[src/rtl/image_blit_engine.sv]
// Screen blit engine: fills the frame buffer with a constant colour or copies one
// of several image memories into it, one pixel per clock, through a one-stage read pipeline.
module image_blit_engine #(
    parameter int COLOUR_W      = 3,
    parameter int ADDR_W        = 15,
    parameter int NUM_IMAGES    = 4,
    parameter int OP_W          = 3,
    parameter int SCREEN_PIXELS = 19200
) (
    input  logic                           clk_in,
    input  logic                           reset,
    input  logic                           start,
    input  logic [OP_W-1:0]                opcode,
    input  logic [COLOUR_W-1:0]            fill_colour,
    input  logic                           abort,
    input  logic [NUM_IMAGES*COLOUR_W-1:0] img_data,
    output logic [ADDR_W-1:0]              img_addr,
    output logic                           img_rd_en,
    output logic                           fb_wren,
    output logic [ADDR_W-1:0]              fb_addr,
    output logic [COLOUR_W-1:0]            fb_data,
    output logic                           busy,
    output logic                           done,
    output logic                           err
);

    typedef enum logic [1:0] {IDLE, RUN, DRAIN, DONE} state_t;

    localparam logic [ADDR_W-1:0] LAST_ADDR = ADDR_W'(SCREEN_PIXELS - 1);
    localparam logic [OP_W-1:0]   MAX_OP    = OP_W'(NUM_IMAGES);

    state_t                state_q;
    logic [ADDR_W-1:0]     rdAddr_q;
    logic [ADDR_W-1:0]     wrAddr_q;
    logic                  rdEn_q;
    logic                  wrEn_q;
    logic                  busy_q;
    logic                  done_q;
    logic                  err_q;
    logic [OP_W-1:0]       op_q;
    logic [COLOUR_W-1:0]   fill_q;
    logic                  abortRun;
    logic [COLOUR_W-1:0]   imgPixel;

    // An abort withdraws the read presented this cycle so it never turns into a write.
    assign abortRun  = abort && (state_q == RUN);
    assign img_rd_en = rdEn_q && !abortRun;
    assign img_addr  = rdAddr_q;
    assign fb_wren   = wrEn_q;
    assign fb_addr   = wrAddr_q;
    assign busy      = busy_q;
    assign done      = done_q;
    assign err       = err_q;

    // Image read data arrives one cycle after its address, which is exactly when the
    // matching write is on the bus, so the selected slice feeds fb_data directly.
    always_comb begin
        imgPixel = '0;
        for (int k = 0; k < NUM_IMAGES; k++) begin
            if (op_q == OP_W'(k + 1)) begin
                imgPixel = img_data[k*COLOUR_W +: COLOUR_W];
            end
        end
    end

    assign fb_data = !wrEn_q ? '0 : ((op_q == '0) ? fill_q : imgPixel);

    always_ff @(posedge clk_in) begin
        if (reset) begin
            state_q  <= IDLE;
            rdAddr_q <= '0;
            wrAddr_q <= '0;
            rdEn_q   <= 1'b0;
            wrEn_q   <= 1'b0;
            busy_q   <= 1'b0;
            done_q   <= 1'b0;
            err_q    <= 1'b0;
            op_q     <= '0;
            fill_q   <= '0;
        end else begin
            done_q   <= 1'b0;
            wrEn_q   <= img_rd_en;
            wrAddr_q <= rdAddr_q;
            case (state_q)
                IDLE: begin
                    if (start) begin
                        op_q     <= opcode;
                        fill_q   <= fill_colour;
                        busy_q   <= 1'b1;
                        rdAddr_q <= '0;
                        if (opcode > MAX_OP) begin
                            err_q   <= 1'b1;
                            done_q  <= 1'b1;
                            state_q <= DONE;
                        end else begin
                            err_q   <= 1'b0;
                            rdEn_q  <= 1'b1;
                            state_q <= RUN;
                        end
                    end
                end
                RUN: begin
                    if (abort || rdAddr_q == LAST_ADDR) begin
                        rdEn_q  <= 1'b0;
                        state_q <= DRAIN;
                    end else begin
                        rdAddr_q <= rdAddr_q + 1'b1;
                    end
                end
                // Leave only once the write pipeline has emptied.
                DRAIN: begin
                    if (!wrEn_q) begin
                        done_q  <= 1'b1;
                        state_q <= DONE;
                    end
                end
                DONE: begin
                    busy_q  <= 1'b0;
                    state_q <= IDLE;
                end
                default: state_q <= IDLE;
            endcase
        end
    end

endmodule

[config.mk]
export PLATFORM = asap7
export DESIGN_NAME = image_blit_engine
export DESIGN_NICKNAME = d
export VERILOG_FILES = /design/src/rtl/image_blit_engine.sv
export SDC_FILE = /design/constraint.sdc
export NUM_CORES = 1
export LEC_CHECK = 0
export BUFFER_PORTS_ARGS = -buffer_cell BUFx4_ASAP7_75t_R
export CELL_PAD_IN_SITES_DETAIL_PLACEMENT = 1
export CELL_PAD_IN_SITES_GLOBAL_PLACEMENT = 1
export CORE_AREA = 3 3 11.8 12
export CORNER = TC
export CTS_BUF_LIST = BUFx4_ASAP7_75t_R BUFx8_ASAP7_75t_R BUFx16f_ASAP7_75t_R
export DETAILED_ROUTE_END_ITERATION = 6
export DIE_AREA = 0 0 14.8 15
export PLACE_DENSITY_LB_ADDON = 0.1
export SYNTH_ARGS = -nofsm -noshare
export SYNTH_HDL_FRONTEND = slang
export SYNTH_SLANG_ARGS = --single-unit
[constraint.sdc]
# times in ps, capacitances in fF
create_clock -name clk_in -period 400 [get_ports clk_in]
set_input_delay 40 -clock clk_in [delete_from_list [all_inputs] [get_ports clk_in]]
set_output_delay 40 -clock clk_in [all_outputs]
set_load 5 [all_outputs]
======== Yosys cells after proc, flatten, opt, wreduce, memory -nomap -nowiden ========
Index checks and enable logic that the tools add are counted.
cells by class
  $add $sub $neg .......................... 1
  order comparisons ....................... 1
  equality and inequality tests ........... 13
  muxes and demuxes ....................... 24
  reduce and logical (&&, ||, !) cells .... 13
operators by type and width
  cell                     number
  $mux W15                 2
  $pmux W15 S2             1
  $mux W3                  6
  $add A15 B1 Y15 const B  1
  $eq A15 B15 Y1 const B   1
  $mux W2                  4
  $ne A2 B2 Y1 const B     4
  $pmux W2 S4              1
  $mux W1                  7
  $eq A3 B2 Y1 const B     2
  $pmux W1 S2              3
  $reduce_and A3 Y1        2
  $eq A2 B2 Y1 const B     2
  $reduce_and A2 Y1        2
  $reduce_and A4 Y1        1
  $reduce_bool A2 Y1       2
  $eq A3 B1 Y1 const B     1
  $eq A3 B3 Y1 const B     1
  $gt A3 B3 Y1 const B     1
  $logic_not A3 Y1         1
  $eq A2 B1 Y1 const B     1
  $logic_and A1 B1 Y1      2
  $logic_not A2 Y1         1
  $ne A2 B1 Y1 const B     1
  other kinds (2)          2
word-level totals
  register bits after elaboration ......... 43
  bits of input ports ..................... 22
  output and inout bits ................... 38
  logic and storage cells ................. 62

======== Logic depth before layout (Yosys ltp) ========
Gate-level depths: netlist (run 1).
  depth in word-level cells ............... 7
  gate-level depth with buffers ........... 7
  gate-level depth less buffers ........... 5

======== Worst setup path before layout (run 1) ========
OpenSTA, ideal clock, no wires.
  path kind ............................... flip-flop to flip-flop
  start point ............................. register rdAddr_q[0], in the netlist img_addr[0]
  end point ............................... register rdAddr_q[1], in the netlist img_addr[1]
  data arrival time ....................... 246.4 ps
  required time ........................... 382.2 ps
  path slack .............................. 135.9 ps
  stages on the path, launching flop included .. 8
  buffers on the path ..................... 2
  path through ............................ DFFHQNx1 OR3x1 BUFx2 NOR2x1 AO21x2 BUFx6f OA211x2 OA21x2
on the way
  cells in the longest elaborated chain, start to end .. 4
  elaborated cells between the ends (all ways) .. 7
  those cells by class .................... 1 x add/sub; 2 x eq/ne; 2 x mux; 2 x reduce/logical
ends and longest elaborated chain
  item                                                                     line  source
  from (decl)                                                              33    logic [ADDR_W-1:0] rdAddr_q;
  from (signal assigned)                                                   107   rdAddr_q <= rdAddr_q + 1'b1;
  parallel branches: the longest is 4 deep, another holds $add A15 B1 Y15  n/a
Parallel ways; which one is timed is not known. The select of a mux whose other input is x is not followed.
A chain may end at the register's enable or synchronous reset.

======== Worst setup path in the final report (run 1) ========
  start point ............................. register op_q[1]
  end point ............................... output port fb_data[2]
on the way
  cells in the longest elaborated chain, start to end .. 7
  elaborated cells between the ends (all ways) .. 11
  those cells by class .................... 4 x eq/ne; 6 x mux; 1 x reduce/logical
ends and longest elaborated chain
  item                       line  source
  from (decl)                40    logic [OP_W-1:0] op_q;
  from (signal assigned)     87    op_q <= opcode;
  $eq A3 B1 Y1               60    if (op_q == OP_W'(k + 1)) begin
  $mux W3 (4 in series)      60
  $mux W3 (*) (2 in series)  66    assign fb_data = !wrEn_q ? '0 : ((op_q == '0) ? fill_q : imgPixel);
  to (decl)                  21    output logic [COLOUR_W-1:0] fb_data,
Every way passes the cells marked *; elsewhere a longest branch is shown, timed or not.

==> flow_summary.json, run 1 <==
{
  "detailedPlace.worstSlack_ps": 119,
  "period_share_pct": 83.7,
  "synth-xor-area-share_pct": 2.26,
  "areaGrowthSynthToFinish_pct": 27.3,
  "worstSetupEndpointType": "output port",
  "detailroute.wirelength.m4_um": 86,
  "wl_m3_um": 321,
  "max_slew_margin_pct": 68.1,
  "worstPathRequired_ps": 360,
  "max_freq_mhz": 2990,
  "fillers": 519,
  "numClockSinks": 43,
  "dpl-instance-area_um2": 36.7,
  "hold_buffers": 0,
  "synth_top_flop_cell": "DFFHQNx1_ASAP7_75t_R",
  "drive_gt1_share_pct": 38.5,
  "ctsRootBufferMaster": "BUFx4_ASAP7_75t_R",
  "final.min_clock_period_ps": 335,
  "post_cts_resize_count": 0,
  "synth_area_per_cell_um2": 0.122,
  "critical_path_class": "reg2out",
  "timing_max_transition_violations_final": 0,
  "most-common-layout-cells": "BUFx4_ASAP7_75t_R, INVx1_ASAP7_75t_R, DFFHQNx1_ASAP7_75t_R",
  "synth.net_count": 265,
  "clk_path_buf_depth": 2,
  "setup_violations": 0,
  "arrival_time_at_the_worst_endpoint_ps": 295,
  "insertion_delay_ps": 58,
  "static_leakage_nw": 37.8,
  "design.core.area_um2": 75.6,
  "route.vias.total": 2193,
  "yosys.cell_types.count": 26,
  "clock_edge_transition_at_the_registers_on_the_reported_setup_and_hold_paths_ps": 27,
  "num_rows": 32,
  "top_level_ports": 60,
  "number_of_buffers_created_by_cts": 5,
  "m2_length_um": 294,
  "critical_path.startpoint_type": "flop",
  "final.setup.tns_ps": 0,
  "maxCapViolCount": 0,
  "tritoncts_clock_tree": "done",
  "globalRoute.totalOverflow": 0,
  "finalNetCount": 322,
  "postRouteWirelength_um": 748,
  "design.die.area_um2": 222,
  "critical_path_peak_fanout": 8,
  "place.detailed.hpwl_um": 609,
  "finClkSkew_ps": 4.04,
  "number_of_design_rule_violations_left_after_detail_routing": 0,
  "cts_htree_levels": 2,
  "synth_adder_area_share_pct": 0,
  "io_buffers": 59,
  "finish.cell_count_without_fillers": 365,
  "synthesis.area_um2": 29.6,
  "number_of_vias_per_cell": 6.01,
  "antenna_violating_nets_post_route": 0,
  "diodes": 0,
  "final_util_pct": 49.9,
  "outcome": "finished, final reports clean",
  "synth.yosys.seq_area_share_pct": 42.3,
  "detailedRoute.firstIterationViolations": 61,
  "post-route-worst-setup-slack_ps": 65.0,
  "setup_repair_after_global_routing_missed_its_margin": "false",
  "drt-pass1-iter-count": 4,
  "synthSimpleGateAreaFrac_pct": 28.2,
  "worst-r2r-cell-count": 5,
  "avgRoutedWirePerCell_um": 2.05,
  "maximum_number_of_pins_on_one_net_before_global_route_repair": 23,
  "stdcell_area_um2": 37.7,
  "tightestPinTransition_ps": 102,
  "initial_utilization_pct": 39.2,
  "peakVddDrop_uv": 2010,
  "die_x_um": 14.8,
  "hold_path.class": "in2reg",
  "netlist_instances": 243,
  "cts_setup_buffers": 0,
  "dominant_combinational_cell_family_by_area_after_synthesis": "simple AND/OR/NAND/NOR gates",
  "synth_compound_gate_area_share_pct": 17.7,
  "ys_warn_count": 1,
  "grt_pass1_vias": 2176,
  "placedCellCount": 357,
  "yosys_register_bits": 43,
  "hold_viol_final": 0,
  "power_density_relative_to_cell_area_nw_per_um2": 7640,
  "post-layout-total-power_mw": 0.289,
  "gr-usage-all-layers_pct": 3.99,
  "holdPathStages": 3,
  "grt_first_pass_wirelength_mm": 1.13,
  "chipHeight_um": 15,
  "synth_async_sr_flop_share_pct": 0,
  "final.hold.worst_slack_ps": 16.5,
  "mostFrequentLayoutCell": "BUFx4_ASAP7_75t_R",
  "finalWeightedCongestion": 0.519
}
[synthesized netlist by cell type, types with 5 or more instances]
library cell	n	area share, %
AND2x2_ASAP7_75t_R	12	3.5
AND3x1_ASAP7_75t_R	20	5.9
AO21x1_ASAP7_75t_R	14	4.1
AOI21x1_ASAP7_75t_R	5	2.0
BUFx2_ASAP7_75t_R	6	1.5
DFFHQNx1_ASAP7_75t_R	43	42
INVx1_ASAP7_75t_R	46	6.8
NOR2x1_ASAP7_75t_R	21	6.2
OA211x2_ASAP7_75t_R	10	3.9
OA21x2_ASAP7_75t_R	12	4.1
OR2x2_ASAP7_75t_R	11	3.2
OR3x1_ASAP7_75t_R	8	2.4
OR4x1_ASAP7_75t_R	8	2.8
[final cells by class]
class	count	area, µm²	share of cell area, %
multi-input cells	145	14.3	37.8
flip-flops and latches	43	12.5	33.2
repair buffers	59	6.02	16.0
inverters	46	2.01	5.33
well taps	64	1.87	4.94
clock buffers	6	0.831	2.20
clock inverters	2	0.204	0.541
[critical path: stages, from the launching register on]
cell and delay, ps:
DFFHQNx1_ASAP7_75t_R 77, INVx1_ASAP7_75t_R 34, AND2x2_ASAP7_75t_R 31, AO21x1_ASAP7_75t_R 21
AO21x1_ASAP7_75t_R 21, OA21x2_ASAP7_75t_R 23, BUFx4_ASAP7_75t_R 30
[worst paths after layout]
kind | to | slack [ps] | start
worst max-delay path | fb_data[2] | 65 | op_q[1]
worst min-delay path | fb_wren | 17 | abort
worst max register to register | img_addr[1] | 117 | img_addr[3]
worst min register to register | fb_addr[14] | 57 | img_addr[14]
[kinds of logic (layout without fill, tap and decap cells)]
family | Yosys count | after routing
compound gates | 49 | 49
xor+xnor | 4 | 4
simple gates | 92 | 92
flops | 43 | 43
buf+inv | 55 | 113
[metal layers]
| layer | global-route usage, % | share of wire [%] |
|---|---|---|
| M7 | 0 | 0 |
| M6 | 0 | 0 |
| M5 | 1.53 | 6.1 |
| M4 | 2.52 | 11 |
| M3 | 7.09 | 43 |
| M2 | 8.46 | 39 |
[where the power goes]
| group | switching [mW] | internal [mW] |
|---|---|---|
| clock | 0.0468 | 0.0428 |
| combinational | 0.0275 | 0.0302 |
| sequential | 0.00619 | 0.135 |
[flip-flops by register name (all words and copies together), names as in the netlist]
| name | count |
|---|---|
| fb_addr | 15 |
| img_addr | 15 |
| fill_q | 3 |
| op_q | 3 |
| state_q | 2 |
| busy | 1 |
| done | 1 |
| err | 1 |
| fb_wren | 1 |
| rdEn_q | 1 |
Power figures use the tool's default switching activity.
==> inputs of run 2 (changes only) <==
==> constraint.sdc (replaced) <==
# times in ps, capacitances in fF
create_clock -name clk_in -period 320 [get_ports clk_in]
set_input_delay 32 -clock clk_in [delete_from_list [all_inputs] [get_ports clk_in]]
set_output_delay 32 -clock clk_in [all_outputs]
set_load 5 [all_outputs]
==> run 2 against run 1 <==
Clock power decreased by 1%. First-iteration DRC count decreased by 48%. Critical path type unchanged. Sequential share of layout area decreased by 0.28 points. Total power increased by 18%. Register-to-register slack got worse by 74 ps. Worst hold slack got worse by 7.0 ps. Final cell count increased by 1.9%. Critical path depth unchanged. Die area unchanged. Sequential cell count unchanged. Wire length decreased by 1.2%. Sequential power increased by 23%.
==> flow_summary.json, run 2 (synthesized netlist as in run 1, its figures left out) <==
{
  "most-common-layout-cells": "BUFx4_ASAP7_75t_R, INVx1_ASAP7_75t_R, DFFHQNx1_ASAP7_75t_R",
  "grt_pass1_vias": 2127,
  "holdPathStages": 3,
  "number_of_buffers_created_by_cts": 5,
  "initial_utilization_pct": 39.2,
  "antenna_violating_nets_post_route": 0,
  "maxCapViolCount": 0,
  "worst-r2r-cell-count": 5,
  "worstPathRequired_ps": 288,
  "detailroute.wirelength.m4_um": 96,
  "power_density_relative_to_cell_area_nw_per_um2": 8940,
  "worstSetupEndpointType": "output port",
  "critical_path.startpoint_type": "flop",
  "mostFrequentLayoutCell": "BUFx4_ASAP7_75t_R",
  "design.core.area_um2": 75.6,
  "post-layout-total-power_mw": 0.341,
  "holdPathEnd": "fb_wren",
  "dpl-instance-area_um2": 37.1,
  "placedCellCount": 362,
  "setup_repair_after_global_routing_missed_its_margin": "false",
  "crit-reg2reg-launch": "img_addr[0]",
  "top_level_ports": 60,
  "hold_viol_final": 0,
  "finClkSkew_ps": 4.03,
  "diodes": 0,
  "avgRoutedWirePerCell_um": 1.99,
  "critical_path_peak_fanout": 6,
  "post_cts_resize_count": 0,
  "tightestPinTransition_ps": 78.9,
  "grt_first_pass_wirelength_mm": 1.12,
  "place.detailed.hpwl_um": 598,
  "design.die.area_um2": 222,
  "arrival_time_at_the_worst_endpoint_ps": 277,
  "tritoncts_clock_tree": "done",
  "hold_buffers": 0,
  "max_freq_mhz": 3240,
  "areaGrowthSynthToFinish_pct": 28.4,
  "setup_violations": 0,
  "numClockSinks": 43,
  "num_rows": 32,
  "hp-start": "abort",
  "finalNetCount": 329,
  "ctsRootBufferMaster": "BUFx4_ASAP7_75t_R",
  "period_share_pct": 96.5,
  "setup.reg_to_reg.worst_slack_ps": 43,
  "static_leakage_nw": 38.3,
  "cts_htree_levels": 2,
  "final.setup.tns_ps": 0,
  "clock_edge_transition_at_the_registers_on_the_reported_setup_and_hold_paths_ps": 27,
  "peakVddDrop_uv": 1870,
  "route.vias.total": 2213,
  "maximum_number_of_pins_on_one_net_before_global_route_repair": 23,
  "m2_length_um": 293,
  "die_x_um": 14.8,
  "globalRoute.totalOverflow": 0,
  "critical_path_class": "reg2out",
  "timing_max_transition_violations_final": 0,
  "hold_path.class": "in2reg",
  "clk_path_buf_depth": 2,
  "final_util_pct": 50.4,
  "worst_r2r_endpoint": "img_addr[1]",
  "max_slew_margin_pct": 75.3,
  "fillers": 523,
  "chipHeight_um": 15,
  "finish.cell_count_without_fillers": 372,
  "final.min_clock_period_ps": 309,
  "stdcell_area_um2": 38.1,
  "detailedPlace.worstSlack_ps": 43.9,
  "insertion_delay_ps": 58,
  "finalWeightedCongestion": 0.519,
  "io_buffers": 59,
  "drt-pass1-iter-count": 2,
  "gr-usage-all-layers_pct": 3.97,
  "postRouteWirelength_um": 739,
  "number_of_vias_per_cell": 5.95,
  "final.hold.worst_slack_ps": 9.48,
  "drive_gt1_share_pct": 39.9,
  "outcome": "finished, final reports clean",
  "number_of_design_rule_violations_left_after_detail_routing": 0,
  "wl_m3_um": 304,
  "detailedRoute.firstIterationViolations": 32,
  "post-route-worst-setup-slack_ps": 11.3
}
[run 2: power by group]
group / internal [mW] / switching, mW
sequential: 0.169 / 0.00549
clock: 0.0325 / 0.0557
combinational: 0.0403 / 0.0375
[run 2: per-layer routing]
metal  share of wire (%)  track usage [%]  vias up
M6                     0                0        0
M5                   6.1             1.55        0
M3                    41             6.93      108
M4                    13             2.55       38
M1                     -                -      928
M7                     0                0        -
M2                    40             8.52     1139
[run 2: cell type report]
| type | count | area, µm² | share of cell area [%] |
|---|---|---|---|
| multi-input combinational | 145 | 14.3 | 37.5 |
| clock buffer | 5 | 0.510 | 1.34 |
| sequential | 43 | 12.5 | 32.9 |
| inverter | 46 | 2.01 | 5.29 |
| clock inverter | 3 | 0.233 | 0.613 |
| tap | 64 | 1.87 | 4.90 |
| timing repair buffer | 66 | 6.63 | 17.4 |
[run 2: how the worst max path moves through the flow]
stage | start | end | slack [ps] | depth (start not counted)
3_5_place_dp | img_addr[0] | img_addr[1] | 44 | 5
5_1_grt | op_q[1] | fb_data[2] | 2 | 6
3_3_place_gp | img_addr[0] | img_addr[1] | 48 | 5
4_1_cts | op_q[1] | fb_data[2] | 11 | 6
6_report | op_q[1] | fb_data[2] | 11 | 6
2_1_floorplan | img_addr[0] | img_addr[1] | 56 | 7
[run 2: worst max-delay path: stages, from the launching register on]
cell and delay (ps):
DFFHQNx1_ASAP7_75t_R 66, INVx1_ASAP7_75t_R 28, AND2x2_ASAP7_75t_R 30, AO21x1_ASAP7_75t_R 21, AO21x1_ASAP7_75t_R 21, OA21x2_ASAP7_75t_R 23
BUFx4_ASAP7_75t_R 30
[run 2: timing repair]
item | CTS | global route
hold endpoints to repair | 0 | 0
setup endpoints to repair | 1 | 0
setup buffers | 2 | 0
==> inputs of run 3 (changes only) <==
==> constraint.sdc (replaced) <==
# times in ps, capacitances in fF
create_clock -name clk_in -period 330 [get_ports clk_in]
set_input_delay 33 -clock clk_in [delete_from_list [all_inputs] [get_ports clk_in]]
set_output_delay 33 -clock clk_in [all_outputs]
set_load 5 [all_outputs]
==> run 3 against run 2 <==
Global-route usage rose by 0.087 points. Cell area increased by 0.54%. Final cell count shrank 0.54%. Clock-buffer cell count up 2. Largest cell class unchanged.
==> flow_summary.json, run 3 (synthesized netlist as in run 1, its figures left out) <==
{
  "final.min_clock_period_ps": 317,
  "final.setup.tns_ps": 0,
  "sequential_cell_area_um2": 12.6,
  "chipHeight_um": 15,
  "ctsRootBufferMaster": "BUFx4_ASAP7_75t_R",
  "gr-usage-all-layers_pct": 4.06,
  "peakVddDrop_uv": 2220,
  "arrival_time_at_the_worst_endpoint_ps": 284,
  "antenna_violating_nets_post_route": 0,
  "hold_path.class": "in2reg",
  "timing_max_transition_violations_final": 0,
  "clock_edge_transition_at_the_registers_on_the_reported_setup_and_hold_paths_ps": 26,
  "placedCellCount": 362,
  "finish.cell_count_without_fillers": 370,
  "critPathMostFrequentCell": "AO21x1_ASAP7_75t_R",
  "static_leakage_nw": 38.7,
  "numClockSinks": 43,
  "fillers": 555,
  "max_slew_margin_pct": 76.0,
  "grt_first_pass_wirelength_mm": 1.15,
  "dpl-instance-area_um2": 37.1,
  "setup_violations": 0,
  "tritoncts_clock_tree": "done",
  "grt_pass1_vias": 2139,
  "max_stage_delay_ps": 74,
  "most-common-layout-cells": "BUFx4_ASAP7_75t_R, INVx1_ASAP7_75t_R, DFFHQNx1_ASAP7_75t_R",
  "insertion_delay_ps": 58,
  "worstPathRequired_ps": 297,
  "die_x_um": 14.8,
  "drive_gt1_share_pct": 39.9,
  "tightestPinTransition_ps": 76.9,
  "clk_path_buf_depth": 2,
  "post_cts_resize_count": 0,
  "critical_path_peak_fanout": 8,
  "finalWeightedCongestion": 0.517,
  "number_of_vias_per_cell": 5.98,
  "place.detailed.hpwl_um": 596,
  "initial_utilization_pct": 39.2,
  "avgRoutedWirePerCell_um": 1.98,
  "max_freq_mhz": 3160,
  "number_of_buffers_created_by_cts": 5,
  "power_density_relative_to_cell_area_nw_per_um2": 9340,
  "multiInputGateArea_um2": 14.3,
  "final_util_pct": 50.6,
  "mostFrequentLayoutCell": "BUFx4_ASAP7_75t_R",
  "cts_setup_buffers": 0,
  "design.die.area_um2": 222,
  "drt-pass1-iter-count": 2,
  "worstSetupEndpointType": "output port",
  "hold_viol_final": 0,
  "maximum_number_of_pins_on_one_net_before_global_route_repair": 23,
  "num_rows": 32,
  "route.vias.total": 2213,
  "stdcell_area_um2": 38.3,
  "postRouteWirelength_um": 731,
  "io_buffers": 59,
  "period_share_pct": 96.0,
  "finalNetCount": 327,
  "critical_path_class": "reg2out",
  "areaGrowthSynthToFinish_pct": 29.1,
  "setup_repair_after_global_routing_missed_its_margin": "false",
  "globalRoute.totalOverflow": 0,
  "design.core.area_um2": 75.6,
  "outcome": "finished, final reports clean",
  "critical_path.cell_chain": "INVx1 -> AND2x2 -> AO21x1 -> AO21x1 -> OA21x2 -> BUFx4",
  "top_level_ports": 60,
  "maxCapViolCount": 0,
  "critical_path.startpoint_type": "flop",
  "hold_buffers": 0,
  "finClkSkew_ps": 4.46,
  "critical-path-slowest-cell": "DFFHQNx2_ASAP7_75t_R",
  "number_of_design_rule_violations_left_after_detail_routing": 0,
  "detailedRoute.firstIterationViolations": 83,
  "diodes": 0,
  "cts_htree_levels": 2
}
-- run 3: cell types whose count changed in the layout (fill, tap and decap cells not counted) --
cell,before,now
DFFHQNx1_ASAP7_75t_R,43,42
INVx3_ASAP7_75t_R,1,0
BUFx16f_ASAP7_75t_R,0,1
BUFx3_ASAP7_75t_R,7,5
BUFx8_ASAP7_75t_R,0,1
INVx2_ASAP7_75t_R,1,0
DFFHQNx2_ASAP7_75t_R,0,1
-- run 3: path summary, 6_finish.rpt --
| check | from | to | slack, ps | cells after the start |
|---|---|---|---|---|
| worst min register to register | img_addr[14] | fb_addr[14] | 61 | 1 |
| worst min-delay path | abort | fb_wren | 11 | 3 |
| worst max register to register | state_q[1] | img_addr[1] | 52 | 5 |
| worst max-delay path | op_q[1] | fb_data[2] | 13 | 6 |
-- run 3: worst max-delay path: cells and delay by family, from the launching register on --
family,cells,cell delay [ps]
flops,1,74
simple gates,1,29
compound gates,3,66
buf+inv,2,58
-- run 3: cell type report --
class,instances,share of cell area (%)
inverters,46,5.26
well taps,64,4.88
clock inverters,1,0.267
multi-input cells,145,37.3
flip-flops and latches,43,32.8
repair buffers,64,16.9
clock buffers,7,2.63
-- run 3: metal layers --
layer | vias to the layer above | routed length [µm] | GRT usage (%)
M4 | 36 | 91 | 2.41
M6 | 0 | 0 | 0
M1 | 924 | - | -
M2 | 1142 | 287 | 8.90
M7 | - | 0 | 0
M3 | 111 | 310 | 7.12
M5 | 0 | 42 | 1.53
-- run 3: report_power, final --
part	internal (mW)	switching, mW	total, mW
registers	0.164	0.00677	0.171
clock network	0.0600	0.0542	0.114
logic	0.0379	0.0348	0.0727
total	0.262	0.0957	0.357
-- run 3: through the flow --
stage                     setup slack (ps)  hold slack (ps)  total power, mW
final                                 13.1             10.7            0.358
after detailed placement              54.8             61.7            0.250
after global placement                56.8             59.9            0.250
after CTS                            0.299             10.6            0.360
after floorplan                       65.9             32.1            0.232
after global routing                  1.01             9.26            0.369
